==> config.mk <==
export PLATFORM = asap7
export DESIGN_NAME = key_debounce_flat
export DESIGN_NICKNAME = d
export VERILOG_FILES = /design/src/rtl/key_debounce_if.sv /design/src/rtl/key_debounce.sv /design/src/flat_wrapper.sv
export SDC_FILE = /design/constraint.sdc
export NUM_CORES = 1
export LEC_CHECK = 0
export BUFFER_PORTS_ARGS = -buffer_cell BUFx4_ASAP7_75t_R
export CORE_MARGIN = 3
export CORE_UTILIZATION = 50
export CORNER = TC
export CTS_CLUSTER_SIZE = 28
export DETAILED_ROUTE_END_ITERATION = 8
export GPL_TIMING_DRIVEN = 0
export PLACE_DENSITY = 0.69
export RECOVER_POWER = 50
export SKIP_LAST_GASP = 1
export SLEW_MARGIN = 20
export SYNTH_ARGS = -nofsm -noshare
export SYNTH_HDL_FRONTEND = slang
export SYNTH_SLANG_ARGS = --single-unit
==> constraint.sdc <==
# times in ps, capacitances in fF
create_clock -name clk -period 710 [get_ports clk]
set_input_delay 142 -clock clk [delete_from_list [all_inputs] [get_ports clk]]
set_output_delay 142 -clock clk [all_outputs]
set_load 3 [all_outputs]
==> src/rtl/key_debounce_if.sv <==
// Bundles the key pins, the press-count clear and the debounced outputs into one port.
// The slave modport is the debouncer's view; the master modport is whatever drives and watches it.
interface key_debounce_if #(
    parameter int N_KEYS = 4
);
    logic [N_KEYS-1:0] key_in;
    logic              count_clr;
    logic [N_KEYS-1:0] key_level;
    logic [N_KEYS-1:0] key_press;
    logic [N_KEYS-1:0] key_release;
    logic [9:0]        press_count;

    modport master (
        output key_in,
        output count_clr,
        input  key_level,
        input  key_press,
        input  key_release,
        input  press_count
    );

    modport slave (
        input  key_in,
        input  count_clr,
        output key_level,
        output key_press,
        output key_release,
        output press_count
    );
endinterface

==> src/rtl/key_debounce.sv <==
// Debounced key reader: synchronises raw key pins, filters contact bounce with a per-key
// stability counter, and reports clean levels, one-cycle edge pulses and a wrapping press count.
module key_debounce #(
    parameter int          N_KEYS     = 4,
    parameter logic [19:0] DEBOUNCE   = 20'd16,
    parameter logic        ACTIVE_LOW = 1'b0
) (
    input  logic          clk,
    input  logic          reset,
    key_debounce_if.slave bus
);

    logic [N_KEYS-1:0]       sync1_q;
    logic [N_KEYS-1:0]       sync2_q;
    logic [N_KEYS-1:0][19:0] cnt_q;
    logic [N_KEYS-1:0][19:0] cnt_d;
    logic [N_KEYS-1:0]       stable_q;
    logic [N_KEYS-1:0]       stable_d;
    logic [N_KEYS-1:0]       press_q;
    logic [N_KEYS-1:0]       press_d;
    logic [N_KEYS-1:0]       release_q;
    logic [N_KEYS-1:0]       release_d;
    logic [9:0]              count_q;
    logic [9:0]              count_d;
    logic [9:0]              pressSum;

    // Polarity is folded in ahead of the synchroniser so everything downstream sees 1 = pressed.
    always_ff @(posedge clk or posedge reset) begin
        if (reset) begin
            sync1_q <= '0;
            sync2_q <= '0;
        end else begin
            sync1_q <= bus.key_in ^ {N_KEYS{ACTIVE_LOW}};
            sync2_q <= sync1_q;
        end
    end

    always_comb begin
        cnt_d     = cnt_q;
        stable_d  = stable_q;
        press_d   = '0;
        release_d = '0;
        pressSum  = '0;
        for (int k = 0; k < N_KEYS; k++) begin
            // A single cycle of agreement with the accepted state restarts the stability count.
            if (sync2_q[k] == stable_q[k]) begin
                cnt_d[k] = '0;
            end else if (cnt_q[k] == DEBOUNCE - 20'd1) begin
                cnt_d[k]     = '0;
                stable_d[k]  = sync2_q[k];
                press_d[k]   = sync2_q[k];
                release_d[k] = ~sync2_q[k];
            end else begin
                cnt_d[k] = cnt_q[k] + 20'd1;
            end
            pressSum = pressSum + 10'(press_d[k]);
        end
        count_d = bus.count_clr ? '0 : count_q + pressSum;
    end

    always_ff @(posedge clk or posedge reset) begin
        if (reset) begin
            cnt_q     <= '0;
            stable_q  <= '0;
            press_q   <= '0;
            release_q <= '0;
            count_q   <= '0;
        end else begin
            cnt_q     <= cnt_d;
            stable_q  <= stable_d;
            press_q   <= press_d;
            release_q <= release_d;
            count_q   <= count_d;
        end
    end

    assign bus.key_level   = stable_q;
    assign bus.key_press   = press_q;
    assign bus.key_release = release_q;
    assign bus.press_count = count_q;

endmodule

==> src/flat_wrapper.sv <==
// flat-port wrapper written by rule: the top's interface ports become plain ports
module key_debounce_flat 
#(
    parameter int          N_KEYS     = 4,
    parameter logic [19:0] DEBOUNCE   = 20'd16,
    parameter logic        ACTIVE_LOW = 1'b0
)
  (clk, reset, bus_key_in, bus_count_clr, bus_key_level, bus_key_press, bus_key_release, bus_press_count);
  key_debounce_if #(.N_KEYS(N_KEYS)) bus_i ();
  input  logic clk;
  input  logic reset;
  input wire logic [$bits(bus_i.key_in)-1:0] bus_key_in;
  input wire logic [$bits(bus_i.count_clr)-1:0] bus_count_clr;
  output wire logic [$bits(bus_i.key_level)-1:0] bus_key_level;
  output wire logic [$bits(bus_i.key_press)-1:0] bus_key_press;
  output wire logic [$bits(bus_i.key_release)-1:0] bus_key_release;
  output wire logic [$bits(bus_i.press_count)-1:0] bus_press_count;
  assign bus_i.key_in = bus_key_in;
  assign bus_i.count_clr = bus_count_clr;
  assign bus_key_level = bus_i.key_level;
  assign bus_key_press = bus_i.key_press;
  assign bus_key_release = bus_i.key_release;
  assign bus_press_count = bus_i.press_count;
  key_debounce #(.N_KEYS(N_KEYS), .DEBOUNCE(DEBOUNCE), .ACTIVE_LOW(ACTIVE_LOW)) u_core (.clk(clk), .reset(reset), .bus(bus_i));
endmodule
* Word-level counts from Yosys, hierarchy flattened *
Index checks and enable logic that the tools add are counted.

word-level totals
  output and inout port bits = 22
  input bits = 7
  register bits = 110

cells by class
  equality and inequality tests = 8
  muxes and demuxes = 25
  add/sub/neg operators = 8
  bitwise operators = 8
  reductions and logical operators = 4

operators with widths
  operator                 count
  $mux W20                 8
  $add A20 B1 Y20 const B  4
  $eq A20 B4 Y1 const B    4
  $add A10 B1 Y10          2
  $mux W1                  16
  $add A10 B10 Y10         1
  $mux W10                 1
  $not A1 Y1               8
  $reduce_and A2 Y1        4
  $eq A1 B1 Y1             4
  $add A1 B1 Y2            1

* Longest topological paths before layout *
Gate-level depths: netlist (run 1).

  depth in word-level cells = 8
  gate-level depth with buffers = 13
  mapped depth without buffers = 13

* Least setup slack after synthesis (run 1) *
OpenSTA, ideal clock, no wires.

  path type = flip-flop to flip-flop
  from = register u_core.cnt_q[20] (netlist name)
  to = register u_core.count_q[3], in the netlist u_core.bus.press_count[3]
  stages on the path, launching flop included = 14
  data required time = 691.2 ps
  slack = 155.4 ps
  arrival = 535.8 ps
  setup time = 18.8 ps
  path through = DFFASRHQNx1 > OR4x1 > NOR3x1 > NAND3x1 > INVx1 > XNOR2x2 > FAx1 > OR3x1 > OR3x1 > OR5x1 > AND5x1 > AND2x2 > XNOR2x2 > AND2x2

between the ends
  longest elaborated chain between the ends = 8

RTL lines
  element                       line                RTL
  start: declaration            key_debounce.sv:15  logic [N_KEYS-1:0][19:0] cnt_q;
  start signal: assignment      key_debounce.sv:69  cnt_q <= cnt_d;
  $eq A20 B4 Y1                 key_debounce.sv:48  end else if (cnt_q[k] == DEBOUNCE - 20'd1) begin
  $mux W1                       key_debounce.sv:48
  $mux W1                       key_debounce.sv:46  if (sync2_q[k] == stable_q[k]) begin
  net u_core.press_d[1]         key_debounce.sv:20  logic [N_KEYS-1:0] press_d;
  $add A1 B1 Y2                 key_debounce.sv:56  pressSum = pressSum + 10'(press_d[k]);
  $add A10 B1 Y10 (2 in a row)  key_debounce.sv:56
  $add A10 B10 Y10              key_debounce.sv:58  count_d = bus.count_clr ? '0 : count_q + pressSum;
  $mux W10                      key_debounce.sv:58
  net u_core.count_d[3]         key_debounce.sv:24  logic [9:0] count_d;
  end signal: assignment        key_debounce.sv:73  count_q <= count_d;
  end: declaration              key_debounce.sv:23  logic [9:0] count_q;

The timed path passes the listed nets, and every way through them passes these cells.
A chain may end at the register's enable or synchronous reset.

* Worst setup path in the final report (run 1) *
Ends and elaborated chain as after synthesis.

==> results by group, run 1 <==
Status
  – Status: complete, but fails checks
  – Failing checks: max-slew violations

STA
  – Fmax: 1640 MHz
  – Unrepaired setup endpoints after global routing: false
  – # setup viols final: 0
  – Worst Skew: 5.06 ps
  – Slew Limit Headroom: -4.31%
  – Final Hold Viols: 0
  – Final Critical Period: 611 ps
  – Tcrit/Tclk final: between 80 and 90%
  – Final Max Slew Viols: slightly above 40
  – TNS Setup: 0 ps
  – Worst-Margin Slew: 334 ps

Placed design
  – Cell Area, Placed: a little under 90 µm²
  – Port bufs: 28
  – Post-DP HPWL: 967 µm
  – RD Place Congestion: 0.522

Die
  – Core area: 150 µm²
  – Row count: between 40 and 50
  – Top-Level Pins: 29
  – Die Y-Extent: 18.4 µm
  – Initial core utilization: 51.2%
  – Die X: 18.4 µm
  – Die ar.: ~340 µm²

Global routing
  – Grt ovf: 0
  – First-pass GRT wire length: 2140 µm
  – Largest net degree at the start of global routing: 41
  – Number of global-route vias before repair: 4463
  – Total GRT Usage: approximately 4.7%

Power
  – Tot Pwr: 0.227 mW
  – Clock group share of total power: 44.5%
  – Pwr/cell area: 2550 nW/µm²
  – P_int: about 0.15 mW
  – Sequential Power Share: ~48%
  – Combinational share of power: under 10%
  – Maximum vdd drop: 0.966 mV
  – LEAKAGE: 64.7 nW
  – Net Sw Power: just under 0.08 mW
  – Net Sw Frac: 33.9%

Finish
  – Fraction of layout cells with a size suffix above 1: 22.0%
  – Post-layout util: 59.3%
  – Final Instance Area: 89.1 µm²
  – P&R area growth vs syn: 15.9%
  – FILL cells: approximately 800
  – Nets: 643
  – Antenna Cells: 0

Worst setup path
  – Crit path DAT: 663 ps
  – Reg-to-reg startpoint: u_core.cnt_q[20]
  – Crit path to: u_core.bus.press_count[3]
  – Max FO, Critical Path: 9
  – Startpoint Class: flop
  – Reg-to-reg slack, setup: between 90 and 100 ps
  – Reg-to-Reg End: u_core.bus.press_count[3]
  – Worst endpoint required time: 762 ps
  – Worst r2r path cells: 13
  – WS Path Type: reg -> reg
  – CP Capture Type: flop
  – Critical Path Start: u_core.cnt_q[20]

Clocking
  – CTS Sinks: 110
  – Clock Tree Root: BUFx4
  – CTS resizes: 0
  – Setup Fix Bufs, Post-CTS: 0
  – Clock latency on the worst-skew pair: 68 ps
  – Num CTS Buffers: 9
  – Clock H-tree levels: 3
  – CTS tree: done
  – CTS Hold Bufs: 0
  – Clk pin slew, worst setup/hold paths: 32 ps
  – Clk buf depth: 2

Route
  – # DRC: 0
  – Initial DRT Pass Iterations: 4
  – Final wirelength: 1280 µm
  – Post-DRT Antenna Nets: 0
  – Via count: between 4000 and 5000
  – DRT iter0 DRCs: roughly 180
  – Routed len/inst: roughly 1.8 µm
  – Via/cell ratio: 6.54

Synth
  – Post-synth cell types: 26
  – FF+latch count, synth: 110
  – Syn Area/Cell: about 0.16 µm²
  – Post-Syn Instances: 485
  – Sequential area share after synthesis: 54.2%
  – Synth warn: 1
  – Mapped Area: between 70 and 80 µm²

Min path
  – Hold Path Origin: u_core.sync1_q[2]
  – Worst min path class: reg -> reg

Run
  – Max Cap Viol: 0
## cell usage after synthesis
master | n | area share, %
AO21x1 | 1 | 0.11
NAND3x1 | 2 | 0.42
AND2x2 | 29 | 3.3
OR2x2 | 21 | 2.4
XNOR2x2 | 9 | 1.9
BUFx2 | 5 | 0.47
OR4x1 | 10 | 1.3
FAx1 | 1 | 0.27
DFFASRHQNx1 | 110 | 54
OA21x2 | 4 | 0.53
NAND2x1 | 58 | 6.6
INVx1 | 40 | 2.3
OA211x2 | 3 | 0.45
AND4x1 | 22 | 2.9
OR5x1 | 12 | 1.8
MAJx2 | 1 | 0.17
AND5x1 | 5 | 0.76
NOR3x1 | 1 | 0.21
OA33x2 | 1 | 0.19
AND3x1 | 68 | 7.7
AOI21x1 | 1 | 0.15
NOR2x1 | 6 | 0.68
TIEHIx1 | 1 | 0.057
OR3x1 | 36 | 4.1
OAI21x1 | 16 | 2.4
XOR2x2 | 22 | 4.6
## power by group through the flow
stage                     sequential [mW]  clock (mW)  combinational (mW)
after floorplan                     0.113           0              0.0144
after global placement              0.113           0              0.0167
after detailed placement            0.113           0              0.0181
after CTS                           0.109       0.104              0.0182
after global routing                0.109       0.108              0.0185
final                               0.109       0.101              0.0171
## worst min-delay path by stage
stage / end / cells after the start
2_1_floorplan: u_core.sync2_q[0] / 1
3_3_place_gp: u_core.sync2_q[3] / 1
3_5_place_dp: u_core.sync2_q[3] / 1
4_1_cts: u_core.sync2_q[3] / 1
5_1_grt: u_core.sync2_q[1] / 1
6_report: u_core.sync2_q[2] / 1
## cell families (layout without fill, tap and decap cells)
group | Yosys count | count (layout) | share of synthesized area, %
flops | 110 | 110 | 54.2
buf+inv | 45 | 91 | 2.75
other cells | 1 | 110 | 0.0569
simple gates | 270 | 270 | 32.2
xor+xnor | 31 | 31 | 6.46
fa+ha+maj | 2 | 2 | 0.436
compound gates | 26 | 26 | 3.87
## sequential cells by signal, summed over array words and instances (netlist names)
register	count
u_core.bus.key_release	4
u_core.bus.press_count	10
u_core.cnt_q	80
u_core.bus.key_level	4
u_core.bus.key_press	4
u_core.sync1_q	4
u_core.sync2_q	4
## per-stage QoR
| stage | hold slack, ps | instances | worst slack, ps |
|---|---|---|---|
| after global routing | 47.8 | 730 | 76.0 |
| after global placement | 46.9 | 712 | 113 |
| final | 46.2 | 730 | 98.7 |
| after floorplan | 46.6 | 594 | 155 |
| after CTS | 46.4 | 730 | 99.1 |
| after detailed placement | 47.9 | 714 | 107 |
## final cells by class
cell class | count | area, µm² | area share [%]
well taps | 90 | 2.62 | 2.94
tie cells | 110 | 4.81 | 5.40
repair buffers | 30 | 3.00 | 3.37
inverters | 40 | 1.75 | 1.96
clock inverters | 5 | 0.481 | 0.540
plain buffers | 5 | 0.365 | 0.409
flip-flops and latches | 110 | 41.7 | 46.8
clock buffers | 11 | 1.33 | 1.49
multi-input cells | 329 | 33.1 | 37.1
## placed cells by master (no fill, tap or decap), types with 3 or more instances in the layout
master and n:
AND2x2 29, AND3x1 68, AND4x1 22, AND5x1 5, BUFx2 7, BUFx4 37, DFFASRHQNx1 110, INVx1 40
NAND2x1 58, NOR2x1 6, OA211x2 3, OA21x2 4, OAI21x1 16, OR2x2 21, OR3x1 36, OR4x1 10
OR5x1 12, TIEHIx1 110, XNOR2x2 9, XOR2x2 22
## worst max-delay path, cell delays in order, from the launching register on
cell and delay [ps]:
DFFASRHQNx1 83, OR4x1 59, NOR3x1 32, NAND3x1 27
INVx1 21, XNOR2x2 40, FAx1 87, OR3x1 41
OR3x1 40, OR5x1 49, AND5x1 24, AND2x2 35
XNOR2x2 35, AND2x2 19
## metal layers
metal	GRT usage (%)	wire [µm]
M2	9.87	484
M3	9.85	685
M4	1.98	87
M5	1.01	25
M6	0	0
M7	0	0
No activity file was read; power rests on OpenSTA's default activity.
==> run 2: changes to the inputs <==
Settings changed: PLACE_DENSITY 0.69 to not set, PLACE_DENSITY_LB_ADDON set to 0.05.
==> results by group, run 2 (synthesized netlist as in run 1, its figures left out) <==
Die
  – Core area: 150 µm² (unchanged)
  – Die X: 18.4 µm (unchanged)
  – Die Y-Extent: 18.4 µm (unchanged)
  – Row count: 45 (unchanged)
  – Top-Level Pins: 29 (unchanged)
  – Die ar.: 339 µm² (unchanged)
  – Initial core utilization: 51.2% (unchanged)

Route
  – # DRC: 0 (unchanged)
  – Routed len/inst: 1.78 µm (+1.1%)
  – Final wirelength: 1290 µm (+0.86%)
  – M3 WL post-DR: 690 µm (+0.73%)
  – Via/cell ratio: 6.60 (+0.84%)
  – DRT iter0 DRCs: 139 (-21%)
  – Via count: 4802 (+0.57%)
  – Post-DRT Antenna Nets: 0 (unchanged)
  – Initial DRT Pass Iterations: 3 (-1)
  – M2 wire length: 499 µm (+3.1%)
  – M4 WL post-DR: 79 µm (-9.2%)

Worst setup path
  – Worst path slowest cell: FAx1
  – Crit-path leading delay family: simple AND/OR/NAND/NOR gates
  – Max FO, Critical Path: 9 (unchanged)
  – CP max stage delay: 87 ps (about the same)
  – CP Capture Type: flop
  – Worst path cell trace: OR4x1 > NOR3x1 > NAND3x1 > INVx1 > XNOR2x2 > FAx1 > OR3x1 > OR3x1 > OR5x1 > AND5x1 > AND2x2 > XNOR2x2 > AND2x2
  – WS Path Type: reg -> reg
  – Startpoint Class: flop
  – Crit path DAT: 660 ps (-3 ps)
  – CP bufs+invs: 1 (unchanged)
  – Worst endpoint required time: 759 ps (-3 ps)

Finish
  – Most frequent cells in the layout: 110 x DFFASRHQNx1, 110 x TIEHIx1, 68 x AND3x1
  – Antenna Cells: 0 (unchanged)
  – Post-layout util: 59.3% (about the same)
  – Reg with most FFs: u_core.cnt_q
  – Non-Filler Instances: 728 (-0.27%)
  – P&R area growth vs syn: 15.7% (about the same)
  – Nets: 643 (unchanged)
  – Max reg flops: 80 (unchanged)
  – Fraction of layout cells with a size suffix above 1: 21.8% (-0.24 points)

Clocking
  – Clock latency on the worst-skew pair: 69 ps (about the same)
  – CTS Hold Bufs: 0 (unchanged)
  – CTS tree: done
  – Clk buf depth: 2 (unchanged)
  – CTS resizes: 0 (unchanged)
  – Clock H-tree levels: 3 (unchanged)
  – Clock Tree Root: BUFx4
  – Setup Fix Bufs, Post-CTS: 0 (unchanged)
  – Clk pin slew, worst setup/hold paths: 27 ps (-4 ps)
  – Num CTS Buffers: 9 (unchanged)
  – CTS Sinks: 110 (unchanged)

STA
  – Final Critical Period: 611 ps (-0.196 ps)
  – # setup viols final: 0 (unchanged)
  – Slew Limit Headroom: 27.9% (+32 points)
  – Unrepaired setup endpoints after global routing: false
  – Final worst slack: 98.9 ps (+0.196 ps)
  – Tcrit/Tclk final: 86.1% (about the same)
  – Final Hold Viols: 0 (unchanged)
  – Worst Skew: 6.68 ps (+1.62 ps)
  – Hold slack: 45.7 ps (-0.520 ps)
  – Final Max Slew Viols: 0 (-100%)
  – Fmax: 1640 MHz (about the same)
  – Worst-Margin Slew: 231 ps (-103 ps)
  – TNS Setup: 0 ps (unchanged)

Status
  – Status: finished, final reports clean

Min path
  – Worst min path class: reg -> reg

Global routing
  – Total GRT Usage: 4.70% (+0.015 points)
  – Number of global-route vias before repair: 4448 (-0.34%)
  – Grt ovf: 0 (unchanged)
  – First-pass GRT wire length: 2130 µm (-0.56%)
  – Largest net degree at the start of global routing: 49 (+20%)

Power
  – Maximum vdd drop: 0.975 mV (+0.96%)
  – LEAKAGE: 64.6 nW (-0.17%)
  – Pwr/cell area: 2520 nW/µm² (-1.2%)
  – P_int: 0.156 mW (+3.7%)
  – Sequential Power Share: 48.7% (+0.7 points)
  – Net Sw Power: 0.0687 mW (-11%)
  – Combinational share of power: 7.6% (about the same)
  – Clock group share of total power: 43.7% (-0.8 points)
  – Net Sw Frac: 30.6% (-3.3 points)

Placed design
  – Port bufs: 28 (unchanged)
  – Placed insts: 714 (unchanged)
  – Post-DP HPWL: 967 µm (about the same)
  – Setup slack at placement: 107 ps (+0.228 ps)
  – RD Place Congestion: 0.532 (+1.9%)

Run
  – Max Cap Viol: 0 (unchanged)
run 2: cell count changes in the layout (fill, tap and decap cells not counted), sizes merged:
cell	before	now
INV	45	40
BUF	46	49
run 2: final cells by class:
cell class,instances,area (µm²)
fillers,788,61.2
flip-flops and latches,110,41.7
multi-input cells,329,33.1
tie cells,110,4.81
repair buffers,30,3.00
well taps,90,2.62
inverters,40,1.75
clock buffers,14,1.72
plain buffers,5,0.365
run 2: final timing paths:
check	from	end	slack [ps]	cells past startpoint
worst max-delay path	u_core.cnt_q[20]	u_core.bus.press_count[3]	99	13
worst min-delay path	u_core.sync1_q[1]	u_core.sync2_q[1]	46	1
worst max register to register	u_core.cnt_q[20]	u_core.bus.press_count[3]	99	13
worst min register to register	u_core.sync1_q[1]	u_core.sync2_q[1]	46	1
max in group asynchronous	reset	u_core.bus.press_count[4]	397	3
min in group asynchronous	reset	u_core.cnt_q[56]	130	2
run 2: power by group through the flow:
stage | clock network [mW] | logic, mW | registers [mW]
after floorplan | 0 | 0.0144 | 0.113
after global placement | 0 | 0.0167 | 0.113
after detailed placement | 0 | 0.0183 | 0.113
after CTS | 0.100 | 0.0184 | 0.109
after global routing | 0.105 | 0.0186 | 0.109
final | 0.0981 | 0.0171 | 0.109
run 2: routing by layer:
layer	vias up	global-route usage, %	part of all wire [%]
M7	-	0	0
M6	0	0	0
M5	0	0.948	1.9
M4	27	2.07	6.1
M3	163	9.96	53
M2	2759	9.78	39
M1	1853	-	-
run 2: worst register-to-register path: cells and delay by family, from the launching register on:
| kind | cells | stage delay (ps) |
|---|---|---|
| XOR/XNOR | 2 | 75 |
| adder cells (fa/ha/maj) | 1 | 87 |
| buffers and inverters | 1 | 21 |
| flip-flops | 1 | 82 |
| AND/OR/NAND/NOR | 9 | 328 |
run 2: metrics by stage:
| step | instance area [µm²] | power [mW] |
|---|---|---|
| final | 89.1 | 0.225 |
| after global routing | 89.1 | 0.233 |
| after CTS | 89.7 | 0.228 |
| after detailed placement | 88.0 | 0.131 |
| after global placement | 87.2 | 0.130 |
| after floorplan | 81.7 | 0.127 |
==> run 3: changes to the inputs <==
Settings changed: CORE_UTILIZATION 50 to 45, RECOVER_POWER 50 to 25.
==> results by group, run 3 (synthesized netlist as in run 1, its figures left out) <==
Finish
  – Final Instance Area: 89.1 µm² (about the same)
  – Max reg flops: 80 (unchanged)
  – Most frequent cells in the layout: 110 x DFFASRHQNx1, 110 x TIEHIx1, 68 x AND3x1
  – Post-layout util: 54.0% (-5.3 points)
  – Fraction of layout cells with a size suffix above 1: 22.0% (+0.24 points)
  – Antenna Cells: 0 (unchanged)
  – Reg with most FFs: u_core.cnt_q
  – P&R area growth vs syn: 15.8% (about the same)
  – Nets: 643 (unchanged)

Route
  – Final wirelength: 1310 µm (+1.5%)
  – Via count: 4886 (+1.7%)
  – # DRC: 0 (unchanged)
  – Routed len/inst: 1.79 µm (+0.72%)
  – Post-DRT Antenna Nets: 0 (unchanged)
  – Via/cell ratio: 6.66 (+0.92%)
  – Initial DRT Pass Iterations: 4 (+1)
  – DRT iter0 DRCs: 113 (-19%)

Clocking
  – Setup Fix Bufs, Post-CTS: 0 (unchanged)
  – CTS Hold Bufs: 0 (unchanged)
  – Num CTS Buffers: 9 (unchanged)
  – CTS resizes: 0 (unchanged)
  – Clock H-tree levels: 3 (unchanged)
  – Clock latency on the worst-skew pair: 69 ps (about the same)
  – CTS Sinks: 110 (unchanged)
  – Clk pin slew, worst setup/hold paths: 33 ps (+6 ps)
  – Clk buf depth: 2 (unchanged)
  – CTS tree: done
  – Clock Tree Root: BUFx4

Die
  – Die Y-Extent: 19.1 µm (+3.6%)
  – Initial core utilization: 46.6% (-4.6 points)
  – Top-Level Pins: 29 (unchanged)
  – Core area: 165 µm² (+9.9%)
  – Die ar.: 364 µm² (+7.4%)
  – Die X: 19.1 µm (+3.6%)
  – Row count: 47 (+4.4%)

Worst setup path
  – Max FO, Critical Path: 9 (unchanged)
  – Startpoint Class: flop
  – CP Capture Type: flop
  – Crit path DAT: 663 ps (+3 ps)
  – Worst endpoint required time: 763 ps (+4 ps)
  – Worst path cell trace: OR4x1 > NOR3x1 > NAND3x1 > INVx1 > XNOR2x2 > FAx1 > OR3x1 > OR3x1 > OR5x1 > AND5x1 > AND2x2 > XNOR2x2 > AND2x2
  – CP max stage delay: 85 ps (about the same)
  – Worst path slowest cell: DFFASRHQNx1
  – WS Path Type: reg -> reg

STA
  – Final Critical Period: 610 ps (-0.969 ps)
  – Final worst slack: 99.9 ps (+0.969 ps)
  – Slew Limit Headroom: 21.4% (-6.4 points)
  – TNS Setup: 0 ps (unchanged)
  – Tcrit/Tclk final: 85.9% (-0.14 points)
  – Worst-Margin Slew: 251 ps (+20.6 ps)
  – Final Max Slew Viols: 0 (unchanged)
  – Fmax: 1640 MHz (+0.16%)
  – Unrepaired setup endpoints after global routing: false
  – Worst Skew: 5.93 ps (-0.754 ps)
  – Final Hold Viols: 0 (unchanged)
  – # setup viols final: 0 (unchanged)

Status
  – Status: finished, final reports clean

Placed design
  – Setup slack at placement: 109 ps (+2.06 ps)
  – RD Place Congestion: 0.522 (-1.9%)
  – Port bufs: 28 (unchanged)
  – Cell Area, Placed: 88.1 µm² (+0.13%)
  – Post-DP HPWL: 983 µm (+1.6%)

Global routing
  – Number of global-route vias before repair: 4482 (+0.76%)
  – First-pass GRT wire length: 2160 µm (+1.2%)
  – Grt ovf: 0 (unchanged)
  – Total GRT Usage: 4.45% (-0.25 points)
  – Largest net degree at the start of global routing: 48 (-2.0%)

Run
  – Max Cap Viol: 0 (unchanged)

Power
  – Pwr/cell area: 2500 nW/µm² (-0.90%)
  – Maximum vdd drop: 0.865 mV (-11%)
  – LEAKAGE: 64.4 nW (-0.22%)

Min path
  – Worst min path class: reg -> reg
==> run 3: metrics by stage <==
step / total power [mW] / hold WS, ps / cells
after floorplan: 0.127 / 46.6 / 594
after global placement: 0.130 / 46.9 / 716
after detailed placement: 0.131 / 47.5 / 718
after CTS: 0.226 / 41.7 / 734
after global routing: 0.231 / 43.6 / 734
final: 0.223 / 40.7 / 734
==> run 3: area by class of cell <==
type / count / area (µm²)
Inverter: 40 / 1.75
Clock inverter: 6 / 0.539
Fill cell: 879 / 76.0
Tap cell: 94 / 2.74
Buffer: 5 / 0.365
Multi-Input combinational cell: 329 / 33.1
Clock buffer: 10 / 1.12
Timing Repair Buffer: 30 / 3.00
Tie cell: 110 / 4.81
Sequential cell: 110 / 41.7
==> run 3: path summary, 6_finish.rpt <==
kind	depth (start not counted)	slack [ps]	start	to
setup / recovery	13	100	u_core.cnt_q[20]	u_core.bus.press_count[3]
min in group asynchronous	2	135	reset	u_core.sync2_q[2]
hold reg to reg	1	41	u_core.sync1_q[1]	u_core.sync2_q[1]
max in group asynchronous	3	389	reset	u_core.cnt_q[6]
setup reg to reg	13	100	u_core.cnt_q[20]	u_core.bus.press_count[3]
hold / removal	1	41	u_core.sync1_q[1]	u_core.sync2_q[1]
==> run 3: layer usage <==
layer  up-vias  wire [µm]  track usage, %
M1        1855          -               -
M2        2834        500            9.55
M3         166        701            9.32
M4          31         81            1.53
M5           0         30            1.12
M6           0          0               0
M7           -          0               0
==> run 3: worst max-delay path: cells and delay by family (launching register included) <==
family                   cells  cell delay, ps
flip-flops                   1              85
adder cells (fa/ha/maj)      1              85
AND/OR/NAND/NOR              9             324
buffers and inverters        1              21
XOR/XNOR                     2              74
==> run 3: power breakdown <==
part / internal [mW] / leakage [nW] / switching (mW) / total, mW
clock: 0.0335 / 2.02 / 0.0627 / 0.0962
sequential: 0.106 / 15.9 / 0.00307 / 0.109
combinational: 0.00526 / 46.5 / 0.0119 / 0.0172
